File: src/rtl/alu_exec_unit.sv
// EX-stage execution unit. Add, sub, and, or and the reserved code finish in one
// cycle. sll/sllv/srav shift through a 1-bit-per-cycle serial shifter.
// Valid/ready handshakes on both sides let the pipeline stall while a shift runs.
module alu_exec_unit #(
  parameter int WIDTH = 32,
  parameter int SHW   = 5
) (
  input  logic             clk,
  input  logic             reset,
  input  logic             in_valid,
  output logic             in_ready,
  input  logic [2:0]       alu_sel,
  input  logic [WIDTH-1:0] src_a,
  input  logic [WIDTH-1:0] src_b,
  input  logic [SHW-1:0]   shamt,
  output logic             out_valid,
  input  logic             out_ready,
  output logic [WIDTH-1:0] result,
  output logic             zero,
  output logic             ovf,
  output logic             illegal
);

  typedef enum logic [2:0] {
    OP_AND  = 3'b000,
    OP_OR   = 3'b001,
    OP_ADD  = 3'b010,
    OP_SLLV = 3'b011,
    OP_SRAV = 3'b100,
    OP_RSVD = 3'b101,
    OP_SUB  = 3'b110,
    OP_SLL  = 3'b111
  } op_e;

  typedef enum logic [1:0] {S_IDLE, S_SHIFT, S_DONE} state_e;

  state_e           r_state;
  logic [WIDTH-1:0] r_acc;
  logic [SHW-1:0]   r_cnt;
  logic             r_right;
  logic [WIDTH-1:0] r_result;
  logic             r_zero;
  logic             r_ovf;
  logic             r_illegal;
  logic             r_valid;

  op_e              w_op;
  logic             w_accept;
  logic [WIDTH-1:0] w_b_eff;
  logic [WIDTH-1:0] w_sum;
  logic             w_sum_ovf;
  logic [SHW-1:0]   w_cnt;
  logic             w_is_shift;
  logic [WIDTH-1:0] w_res1;
  logic             w_ovf1;
  logic             w_ill1;
  logic [WIDTH-1:0] w_acc_next;

  assign w_op     = op_e'(alu_sel);
  assign in_ready = (r_state == S_IDLE) || ((r_state == S_DONE) && out_ready);
  assign w_accept = in_valid && in_ready;

  // Subtraction is an add of the two's complement; overflow uses that same operand.
  assign w_b_eff   = (w_op == OP_SUB) ? (~src_b + WIDTH'(1)) : src_b;
  assign w_sum     = src_a + w_b_eff;
  assign w_sum_ovf = (src_a[WIDTH-1] == w_b_eff[WIDTH-1]) &&
                     (w_sum[WIDTH-1] != src_a[WIDTH-1]);

  // sll takes its count from shamt; the variable shifts use the low bits of rs.
  assign w_cnt = (w_op == OP_SLL) ? shamt : src_a[SHW-1:0];

  // One serial shift step on the accumulator.
  assign w_acc_next = r_right ? {r_acc[WIDTH-1], r_acc[WIDTH-1:1]}
                              : {r_acc[WIDTH-2:0], 1'b0};

  // Single-cycle result; a zero-count shift passes src_b straight through.
  always_comb begin
    // NOTE: every output of this block gets a default first so no path can infer a latch.
    w_res1     = '0;
    w_ovf1     = 1'b0;
    w_ill1     = 1'b0;
    w_is_shift = 1'b0;
    case (w_op)
      OP_ADD, OP_SUB: begin
        w_res1 = w_sum;
        w_ovf1 = w_sum_ovf;
      end
      OP_AND: w_res1 = src_a & src_b;
      OP_OR:  w_res1 = src_a | src_b;
      OP_SLL, OP_SLLV, OP_SRAV: begin
        w_res1     = src_b;
        w_is_shift = 1'b1;
      end
      default: w_ill1 = 1'b1;
    endcase
  end

  // Control FSM plus the shift datapath and registered outputs.
  always_ff @(posedge clk) begin
    // NOTE: state uses non-blocking assignments so every register sees pre-edge values.
    if (reset) begin
      r_state   <= S_IDLE;
      r_acc     <= '0;
      r_cnt     <= '0;
      r_right   <= 1'b0;
      r_result  <= '0;
      r_zero    <= 1'b0;
      r_ovf     <= 1'b0;
      r_illegal <= 1'b0;
      r_valid   <= 1'b0;
    end else if (w_accept) begin
      // Accept only happens from IDLE or from DONE with a handshake.
      if (w_is_shift && (w_cnt != '0)) begin
        r_state   <= S_SHIFT;
        r_acc     <= src_b;
        r_cnt     <= w_cnt;
        r_right   <= (w_op == OP_SRAV);
        r_valid   <= 1'b0;
        r_ovf     <= 1'b0;
        r_illegal <= 1'b0;
      end else begin
        r_state   <= S_DONE;
        r_result  <= w_res1;
        r_zero    <= (w_res1 == '0);
        r_ovf     <= w_ovf1;
        r_illegal <= w_ill1;
        r_valid   <= 1'b1;
      end
    end else begin
      case (r_state)
        S_SHIFT: begin
          r_acc <= w_acc_next;
          r_cnt <= r_cnt - 1'b1;
          if (r_cnt == SHW'(1)) begin
            r_state  <= S_DONE;
            r_result <= w_acc_next;
            r_zero   <= (w_acc_next == '0);
            r_valid  <= 1'b1;
          end
        end
        S_DONE: begin
          if (out_ready) begin
            r_state   <= S_IDLE;
            r_valid   <= 1'b0;
            r_illegal <= 1'b0;
          end
        end
        default: ;
      endcase
    end
  end

  assign out_valid = r_valid;
  assign result    = r_result;
  assign zero      = r_zero;
  assign ovf       = r_ovf;
  assign illegal   = r_illegal;

endmodule

File: config.mk
export PLATFORM = ihp-sg13g2
export DESIGN_NAME = alu_exec_unit
export DESIGN_NICKNAME = d
export VERILOG_FILES = /design/src/rtl/alu_exec_unit.sv
export SDC_FILE = /design/constraint.sdc
export NUM_CORES = 1
export LEC_CHECK = 0
export BUFFER_PORTS_ARGS = -buffer_cell sg13g2_buf_4
export CAP_MARGIN = 20
export CORE_AREA = 24 24 218 221
export CTS_CLUSTER_DIAMETER = 60
export DETAILED_ROUTE_END_ITERATION = 7
export DIE_AREA = 0 0 242 245
export GPL_ROUTABILITY_DRIVEN = 0
export PLACE_DENSITY_LB_ADDON = 0.2
export SLEW_MARGIN = 25
export SYNTH_ARGS = -nofsm -noshare
export SYNTH_HDL_FRONTEND = slang
export SYNTH_SLANG_ARGS = --single-unit
export TNS_END_PERCENT = 30
File: constraint.sdc
create_clock -name clk -period 3.35 [get_ports clk]
set_input_delay 0.335 -clock clk [delete_from_list [all_inputs] [get_ports clk]]
set_output_delay 0.335 -clock clk [all_outputs]
set_load 0.05 [all_outputs]
==> results of run 1 <==
flip-flops by register name, summed over array words and instances, names as in the netlist:
register and flops:
illegal 1, ovf 1, r_acc 32, r_cnt 5, r_right 1, r_state 2
result 32, zero 1
placed cells by master, fill, tap and decap left out:
master / count
tiehi: 75
nand3_1: 28
and3_1: 5
nor3_1: 67
buf_2: 25
xnor2_1: 67
nand2_2: 1
nand2b_1: 23
a21o_1: 30
and4_2: 1
buf_4: 115
a221oi_1: 55
nor2b_1: 43
buf_1: 263
dfrbpq_1: 75
nor4_2: 10
a21oi_1: 176
nand3b_1: 11
nor3_2: 7
xor2_1: 18
nor4_1: 24
or2_1: 10
mux2_1: 26
buf_8: 8
or3_1: 6
and2_1: 35
nor2_1: 202
inv_1: 60
or4_1: 2
a22oi_1: 33
nand4_1: 17
buf_16: 16
nand2_1: 117
and4_1: 2
a21oi_2: 8
o21ai_1: 152
worst paths after layout:
check	from	end	slack (ns)	cells past startpoint
worst max register to register	r_state[1]	zero	0.84	17
worst max-delay path	alu_sel[0]	zero	0.15	29
worst min-delay path	reset	result[7]	0.21	2
worst min register to register	result[30]	result[30]	0.30	2
per-stage QoR:
step	power, mW	hold slack, ns	TNS [ns]
floorplan	2.23	0.282	0
global placement	2.65	0.292	-0.459
detailed placement	2.66	0.298	-1.93
CTS	3.70	0.198	0
global route	3.89	0.187	-0.327
finish	3.71	0.212	0
what timing repair did:
item | 4_1_cts | 5_1_grt
resized for setup | 0 | 27
endpoints found under the setup margin | 0 | 13
setup buffers | 0 | 15
power by group through the flow:
| stage | clock network, mW | registers, mW | logic, mW |
|---|---|---|---|
| 6_report | 1.03 | 1.41 | 1.27 |
| 3_3_place_gp | 0 | 1.42 | 1.22 |
| 4_1_cts | 1.04 | 1.41 | 1.25 |
| 3_5_place_dp | 0 | 1.42 | 1.24 |
| 5_1_grt | 1.08 | 1.42 | 1.39 |
| 2_1_floorplan | 0 | 1.50 | 0.735 |
layout make-up:
type	instances	area, um2
clock buffers	17	749
clock inverters	5	27.2
fillers	2253	16500
inverters	55	299
multi-input cells	1176	11700
flip-flops and latches	75	3670
tie cells	75	544
repair buffers	410	3970
metal layers:
layer   global-route usage (%)  routed length [um]  vias up
Metal5                       0                  46        -
Metal4                   0.252                2490        6
Metal3                    15.2               19800      393
Metal2                    25.1               23300     5105
Metal1                       -                   -     5775
worst register-to-register path: stages (launching register included):
cell,delay [ns]
dfrbpq_1,0.24
nor4_1,0.14
nand3b_1,0.11
a21oi_1,0.15
o21ai_1,0.09
nand2b_1,0.07
nand3_1,0.12
nor4_1,0.13
buf_2,0.11
nand3_1,0.10
nor4_2,0.16
nand3b_1,0.11
or4_1,0.23
nor4_2,0.14
nand2_2,0.10
nor4_2,0.13
nand4_1,0.15
o21ai_1,0.10
kinds of logic (layout without fill, tap and decap cells):
logic type / count (synthesis) / count (layout) / synth area share, %
buffers and inverters: 204 / 487 / 9.07
AO/OA/AOI/OAI: 454 / 454 / 27.5
other: 1 / 75 / 0.0433
AND/OR/NAND/NOR: 611 / 611 / 31.2
flip-flops: 75 / 75 / 21.9
multiplexers: 26 / 26 / 2.82
XOR/XNOR: 85 / 85 / 7.37
==> results.json, run 1 <==
{
  "fin_crit_ns": 3.20,
  "crit_buf_inv": 11,
  "worstPathRequired_ns": 3.52,
  "max_stage_delay_ns": 0.19,
  "drc": 0,
  "start_kind": "primary input",
  "sw_frac_of_total_pct": 30.7,
  "finalHoldViolations": 0,
  "drtIter0Drc": 800,
  "htree_levels": 4,
  "numCtsBuffers": 17,
  "dpl_cell_area_um2": 19900,
  "yosysSeqAreaShare_pct": 21.9,
  "ys_ff_latch": 75,
  "worst_slew_pin_slew_ns": 0.290,
  "drv_slew": 0,
  "grt_max_degree": 17,
  "cts.path.max_buffers": 2,
  "ir_drop_mv": 5.18,
  "fin_area_um2": 20900,
  "crit_fanout": 8,
  "vias": 11279,
  "synth_top_cells_by_area": "dfrbpq_1 22%, a21oi_1 9.8%, nor2_1 8.8%, o21ai_1 8.2%, xnor2_1 5.8%",
  "path_delay_family": "simple AND/OR/NAND/NOR gates",
  "place_ws_ns": -0.270,
  "powerDensity_nw_per_um2": 177,
  "cts_tree": "built",
  "synth_top_area_share_pct": 21.9,
  "wl_mm": 45.7,
  "critPathKind": "primary input to flip-flop",
  "yosys.cell_count.top_type": "nor2_1",
  "grt_usage_pct": 9.89,
  "power_frac_comb_pct": 34.2,
  "nets": 1886,
  "dominantRegCellSynth": "dfrbpq_1",
  "antenna_found_initial": 0,
  "taps": 0,
  "run_status": "finished with violations",
  "clock_sinks": 75,
  "initial_core_util_pct": 44.8,
  "die_x_um": 242,
  "fp.dieArea_um2": 59300,
  "finalCritPeriodShare_pct": 95.5,
  "synth_cell_types": 33,
  "cpMaxStageDelayCell": "nor4_1",
  "die_h_um": 245,
  "worst_slack_ns": 0.151,
  "fmax_ghz": 0.313,
  "synth_commonest_cells": "202 x nor2_1, 180 x a21oi_1, 152 x o21ai_1",
  "postCtsHoldBufs": 0,
  "grt_pass1_wl_mm": 70.8,
  "port_buffers": 112,
  "core_um2": 37400,
  "failed_checks": "fanout limit",
  "critPathCaptureType": "flip-flop",
  "finalClockSkew_ns": 0.00743,
  "setup_violations": 0,
  "hold_class": "primary input to flip-flop",
  "ys_warn_count": 1,
  "synth_area_per_cell_um2": 11.5,
  "via_per_inst": 6.22,
  "area_growth_pct": 25.0,
  "cp.arrival_ns": 3.37,
  "drv_fanout": 1,
  "p_leak_nw": 1120,
  "synth_area_leader_cell": "dfrbpq_1",
  "placed_cells": 1776,
  "finalNonFillerCells": 1813,
  "seqPwrFrac_pct": 38.1,
  "cap_violations": 0,
  "final_core_util_pct": 56.0,
  "num_antenna_cells": 0,
  "clock_latency_ns": 0.30,
  "grt_pass1_vias": 10886,
  "wire_per_inst_um": 25.2,
  "slew_headroom_pct": 88.4,
  "clockPowerShare_pct": 27.8,
  "clockRootBuffer": "buf_8",
  "p_int_mw": 2.57,
  "grt_remaining_overflow": 0,
  "netlist_instances": 1456,
  "rsz0062_at_grt": "true",
  "ant_nets": 0,
  "dp_hpwl_mm": 37.9,
  "row_count": 51,
  "drive_gt1_share_pct": 10.5,
  "firstDrtPassIters": 5,
  "synth.cell_area_um2": 16700,
  "p_switching_mw": 1.14,
  "clkSlewWorstSetupHoldPaths_ns": 0.03,
  "io_pins": 113
}
(Power assumes the default switching activity.)
==> run 2, diff against run 1 <==
--- a/config.mk
+++ b/config.mk
@@ -7,10 +7,13 @@
 export LEC_CHECK = 0
 export BUFFER_PORTS_ARGS = -buffer_cell sg13g2_buf_4
 export CAP_MARGIN = 20
-export CORE_AREA = 24 24 218 221
+export CELL_PAD_IN_SITES_DETAIL_PLACEMENT = 0
+export CELL_PAD_IN_SITES_GLOBAL_PLACEMENT = 1
+export CORE_AREA = 24 24 225 228
 export CTS_CLUSTER_DIAMETER = 60
+export CTS_CLUSTER_SIZE = 5
 export DETAILED_ROUTE_END_ITERATION = 7
-export DIE_AREA = 0 0 242 245
+export DIE_AREA = 0 0 249 252
 export GPL_ROUTABILITY_DRIVEN = 0
 export PLACE_DENSITY_LB_ADDON = 0.2
 export SLEW_MARGIN = 25
==> run 2 against run 1 <==
Against the previous run:
- via count up 0.27%
- combinational power about the same
- fmax up 0.59%
- the run still ends with fanout limit unresolved
- first-iteration DRC count down 4.9%
- clock skew up 0.011 ns
- final cell count up 1.2%
- global-route usage down 0.26 points
- clock-buffer cell count unchanged
- sequential power about the same
- power up 0.35%
==> results.json, run 2 (synthesis gave the netlist of run 1 again) <==
{
  "clock_latency_ns": 0.31,
  "postCtsHoldBufs": 0,
  "p_leak_nw": 1270,
  "antenna_found_initial": 0,
  "holdPathStages": 2,
  "grt_pass1_wl_mm": 72.8,
  "fmax_ghz": 0.314,
  "slew_headroom_pct": 88.4,
  "finalHoldViolations": 0,
  "cap_violations": 0,
  "crit_fanout": 5,
  "finalClockSkew_ns": 0.0187,
  "core_um2": 40200,
  "firstDrtPassIters": 5,
  "row_count": 53,
  "grt_pass1_vias": 11127,
  "grt_remaining_overflow": 0,
  "final_cell_mix": "279 x buf_1, 200 x nor2_1, 177 x a21oi_1, 152 x o21ai_1, 118 x buf_4",
  "use_metal3_pct": 15.6,
  "final_core_util_pct": 52.6,
  "clkSlewWorstSetupHoldPaths_ns": 0.03,
  "failed_checks": "fanout limit",
  "fp.dieArea_um2": 62700,
  "busiest_layer": "Metal2",
  "dp_hpwl_mm": 39.0,
  "whs_ns": 0.197,
  "cts.path.max_buffers": 2,
  "ir_drop_mv": 4.43,
  "io_pins": 113,
  "vias": 11309,
  "metal4_usage_pct": 0,
  "grt_usage_pct": 9.63,
  "fin_crit_ns": 3.18,
  "area_growth_pct": 26.2,
  "worstPathRequired_ns": 3.51,
  "wire_per_inst_um": 25.5,
  "wl_mm": 46.7,
  "setup_violations": 0,
  "run_status": "finished with violations",
  "numCtsBuffers": 17,
  "grt_max_degree": 17,
  "drv_fanout": 1,
  "die_x_um": 249,
  "ant_nets": 0,
  "num_antenna_cells": 0,
  "worst_slew_pin_slew_ns": 0.291,
  "critPathKind": "primary input to flip-flop",
  "port_buffers": 112,
  "drc": 0,
  "cp.arrival_ns": 3.34,
  "placed_cells": 1793,
  "drv_slew": 0,
  "via_per_inst": 6.16,
  "num-fill-cells": 2520,
  "cts_tree": "built",
  "drtIter0Drc": 761,
  "clock_sinks": 75,
  "initial_core_util_pct": 41.7,
  "taps": 0,
  "critPathCaptureType": "flip-flop",
  "die_h_um": 252,
  "powerDensity_nw_per_um2": 176,
  "finalCritPeriodShare_pct": 94.9,
  "fin_setup_tns_ns": 0,
  "use_metal2_pct": 23.7,
  "drive_gt1_share_pct": 11.1,
  "r2r_cells": 16,
  "nets": 1908,
  "clockRootBuffer": "buf_8",
  "layout_commonest_cell": "buf_1",
  "finalNonFillerCells": 1835,
  "htree_levels": 4,
  "hold_class": "primary input to flip-flop",
  "start_kind": "primary input"
}
==> run 2: per-stage QoR <==
step / power, mW / setup slack (ns) / instance area, um2
finish: 3.73 / 0.170 / 21100
global route: 3.92 / -0.0597 / 21100
CTS: 3.71 / 0.0240 / 20800
detailed placement: 2.67 / -0.328 / 20000
global placement: 2.66 / -0.288 / 20000
floorplan: 2.23 / 0.224 / 17300
==> run 2: worst max-delay path: stages <==
cell and delay, ns:
buf_4 0.06, nor3_2 0.18, buf_8 0.13, buf_8 0.07, and4_2 0.20, nand3_1 0.14, buf_2 0.12, nand4_1 0.05
nand4_1 0.17, buf_1 0.11, nand4_1 0.04, a221oi_1 0.04, buf_2 0.13, nor4_2 0.21, nor4_2 0.09, or3_1 0.22
o21ai_1 0.07, a22oi_1 0.10, buf_2 0.10, o21ai_1 0.17, a21oi_2 0.11, xnor2_1 0.13, a21oi_2 0.10, buf_1 0.09
a21oi_1 0.08, nor3_2 0.10
==> run 2: worst paths after layout <==
check,start,end,slack [ns]
hold reg to reg,r_acc[0],r_acc[0],0.30
hold / removal,reset,r_acc[6],0.20
setup / recovery,src_b[2],result[31],0.17
setup reg to reg,r_state[1],zero,0.85
==> run 2: final cells by class <==
cell class	count	area, um2	area share (%)
Multi-Input combinational cell	1176	11700	55.3
Timing Repair Buffer	432	4140	19.6
Sequential cell	75	3670	17.4
Clock buffer	17	749	3.55
Tie cell	75	544	2.58
Inverter	55	301	1.43
Clock inverter	5	27.2	0.129
==> run 2: power breakdown <==
| part | internal (mW) | switching (mW) |
|---|---|---|
| Sequential | 1.36 | 0.0562 |
| Clock | 0.719 | 0.316 |
| Combinational | 0.502 | 0.774 |
==> run 2: metal layers <==
| metal | share of wire (%) | wire length (um) |
|---|---|---|
| Metal2 | 52 | 24400 |
| Metal3 | 44 | 20600 |
| Metal4 | 3.6 | 1680 |
| Metal5 | 0.13 | 61 |
==> run 2: what timing repair did <==
action | 4_1_cts | 5_1_grt
pin swaps | 0 | 30
endpoints found under the setup margin | 1 | 12
resized for setup | 1 | 41
setup buffers | 0 | 20
==> run 3, diff against run 2 <==
--- a/config.mk
+++ b/config.mk
@@ -5,15 +5,15 @@
 export SDC_FILE = /design/constraint.sdc
 export NUM_CORES = 1
 export LEC_CHECK = 0
-export BUFFER_PORTS_ARGS = -buffer_cell sg13g2_buf_4
+export BUFFER_PORTS_ARGS = -buffer_cell sg13g2_buf_2
 export CAP_MARGIN = 20
 export CELL_PAD_IN_SITES_DETAIL_PLACEMENT = 0
 export CELL_PAD_IN_SITES_GLOBAL_PLACEMENT = 1
-export CORE_AREA = 24 24 225 228
+export CORE_AREA = 18 18 219 222
 export CTS_CLUSTER_DIAMETER = 60
 export CTS_CLUSTER_SIZE = 5
 export DETAILED_ROUTE_END_ITERATION = 7
-export DIE_AREA = 0 0 249 252
+export DIE_AREA = 0 0 237 240
 export GPL_ROUTABILITY_DRIVEN = 0
 export PLACE_DENSITY_LB_ADDON = 0.2
 export SLEW_MARGIN = 25
==> run 3 against run 2 <==
Against the previous run:
- the flow still finishes with violations (fanout limit)
- final cell count is 1.8% higher
- first-iteration DRC count is 7.2% lower
- sequential share of layout area grew 0.23 points
- sequential cell count unchanged
- clock power hardly changed
- register-to-register slack worse by 0.10 ns
- fmax down 0.71%
- critical endpoint is now zero
- via count increased by 0.59%
- utilization down 0.69 points
==> results.json, run 3 (synthesis gave the netlist of run 1 again) <==
{
  "critPathCaptureType": "flip-flop",
  "cap_violations": 0,
  "whs_ns": 0.298,
  "finalCritPeriodShare_pct": 95.6,
  "failed_checks": "fanout limit",
  "dp_hpwl_mm": 38.9,
  "ir_drop_mv": 8.70,
  "clkSlewWorstSetupHoldPaths_ns": 0.03,
  "ant_nets": 0,
  "finalClockSkew_ns": 0.00831,
  "grt_usage_pct": 10.7,
  "drc": 0,
  "fin_crit_ns": 3.20,
  "area_growth_pct": 24.6,
  "fp.dieArea_um2": 56900,
  "row_count": 53,
  "place_ws_ns": -0.237,
  "dpl_cell_area_um2": 19600,
  "cts.path.max_buffers": 2,
  "hold_class": "flip-flop to flip-flop",
  "wire_per_inst_um": 25.3,
  "cp.arrival_ns": 3.37,
  "via_per_inst": 6.09,
  "setup_violations": 0,
  "grt_pass1_wl_mm": 73.0,
  "clock_sinks": 75,
  "route.metal4.wl_mm": 2.16,
  "drive_gt1_share_pct": 10.8,
  "taps": 0,
  "die_h_um": 240,
  "finalHoldViolations": 0,
  "start_kind": "primary input",
  "p_leak_nw": 1280,
  "fmax_ghz": 0.312,
  "num_antenna_cells": 0,
  "drv_fanout": 1,
  "port_buffers": 112,
  "finalNonFillerCells": 1868,
  "worstPathRequired_ns": 3.52,
  "final_core_util_pct": 51.9,
  "wl_mm": 47.3,
  "io_pins": 113,
  "postCtsHoldBufs": 0,
  "crit_fanout": 7,
  "fin_setup_tns_ns": 0,
  "powerDensity_nw_per_um2": 178,
  "wl_metal2_mm": 24.6,
  "worst_slack_ns": 0.147,
  "placed_cells": 1820,
  "run_status": "finished with violations",
  "core_um2": 40200,
  "die_x_um": 237,
  "vias": 11376,
  "total_power_mw": 3.70,
  "num-fill-cells": 2579,
  "slew_headroom_pct": 88.8,
  "worst_slew_pin_slew_ns": 0.281,
  "cts_tree": "built",
  "clockRootBuffer": "buf_8",
  "numCtsBuffers": 17,
  "clock_latency_ns": 0.30,
  "grt_remaining_overflow": 0,
  "initial_core_util_pct": 41.7,
  "htree_levels": 4,
  "grt_pass1_vias": 11073,
  "firstDrtPassIters": 5,
  "nets": 1941,
  "antenna_found_initial": 0,
  "critPathKind": "primary input to flip-flop",
  "layout_commonest_cell": "buf_1",
  "grt_max_degree": 17,
  "drv_slew": 0,
  "final_cell_mix": "314 x buf_1, 199 x nor2_1, 174 x a21oi_1, 152 x o21ai_1, 137 x buf_2",
  "dr_wl_metal3_mm": 20.5,
  "drtIter0Drc": 706,
  "fin_area_um2": 20900
}
-- run 3: changes by cell type in the layout (fill, tap and decap cells not counted), moves of 3 or more --
cell     change
buf_4      -114
buf_2      +108
buf_1       +35
a21oi_1      -3
a21oi_2      +3
-- run 3: power breakdown --
part           internal (mW)  switching (mW)  total (mW)
clock network          0.718           0.319        1.04
logic                  0.471           0.780        1.25
registers               1.36          0.0559        1.41
-- run 3: critical path: stages --
cell and delay, ns:
buf_8 0.06, nand3b_1 0.13, buf_8 0.12, buf_1 0.07, a21oi_2 0.08, buf_1 0.09
buf_1 0.06, o21ai_1 0.04, nand2_1 0.06, a221oi_1 0.08, buf_2 0.12, buf_2 0.09
nand3b_1 0.17, and2_1 0.12, nor2b_1 0.07, mux2_1 0.17, a22oi_1 0.15, nand3_1 0.16
nor4_2 0.19, nand3b_1 0.13, or4_1 0.24, nor4_2 0.15, nand2_1 0.10, nor4_2 0.14
nand4_1 0.13, o21ai_1 0.09
-- run 3: final cells by class --
| class | count | area, um2 | area share, % |
|---|---|---|---|
| Clock inverter | 5 | 27.2 | 0.130 |
| Inverter | 55 | 299 | 1.44 |
| Tie cell | 75 | 544 | 2.61 |
| Sequential cell | 75 | 3670 | 17.6 |
| Timing Repair Buffer | 465 | 3860 | 18.5 |
| Clock buffer | 17 | 749 | 3.59 |
| Multi-Input combinational cell | 1176 | 11700 | 56.1 |
-- run 3: routing by layer --
metal / vias up / track usage, % / part of all wire [%]
Metal1: 5888 / - / -
Metal2: 5145 / 26.4 / 52
Metal3: 341 / 17.0 / 43
Metal4: 2 / 0.0748 / 4.6
Metal5: - / 0 / 0.061
-- run 3: repair_timing --
item | in CTS | in global routing
setup buffers | 0 | 26
endpoints found under the setup margin | 0 | 12
hold endpoints to repair | 0 | 0
gates resized for setup | 0 | 40
-- run 3: final timing paths --
kind                 to        from  slack, ns  cells after the start
max                zero  alu_sel[0]       0.15                     26
min          result[30]  result[30]       0.30                      2
max reg2reg        zero  r_state[1]       0.75                     16
min reg2reg  result[30]  result[30]       0.30                      2
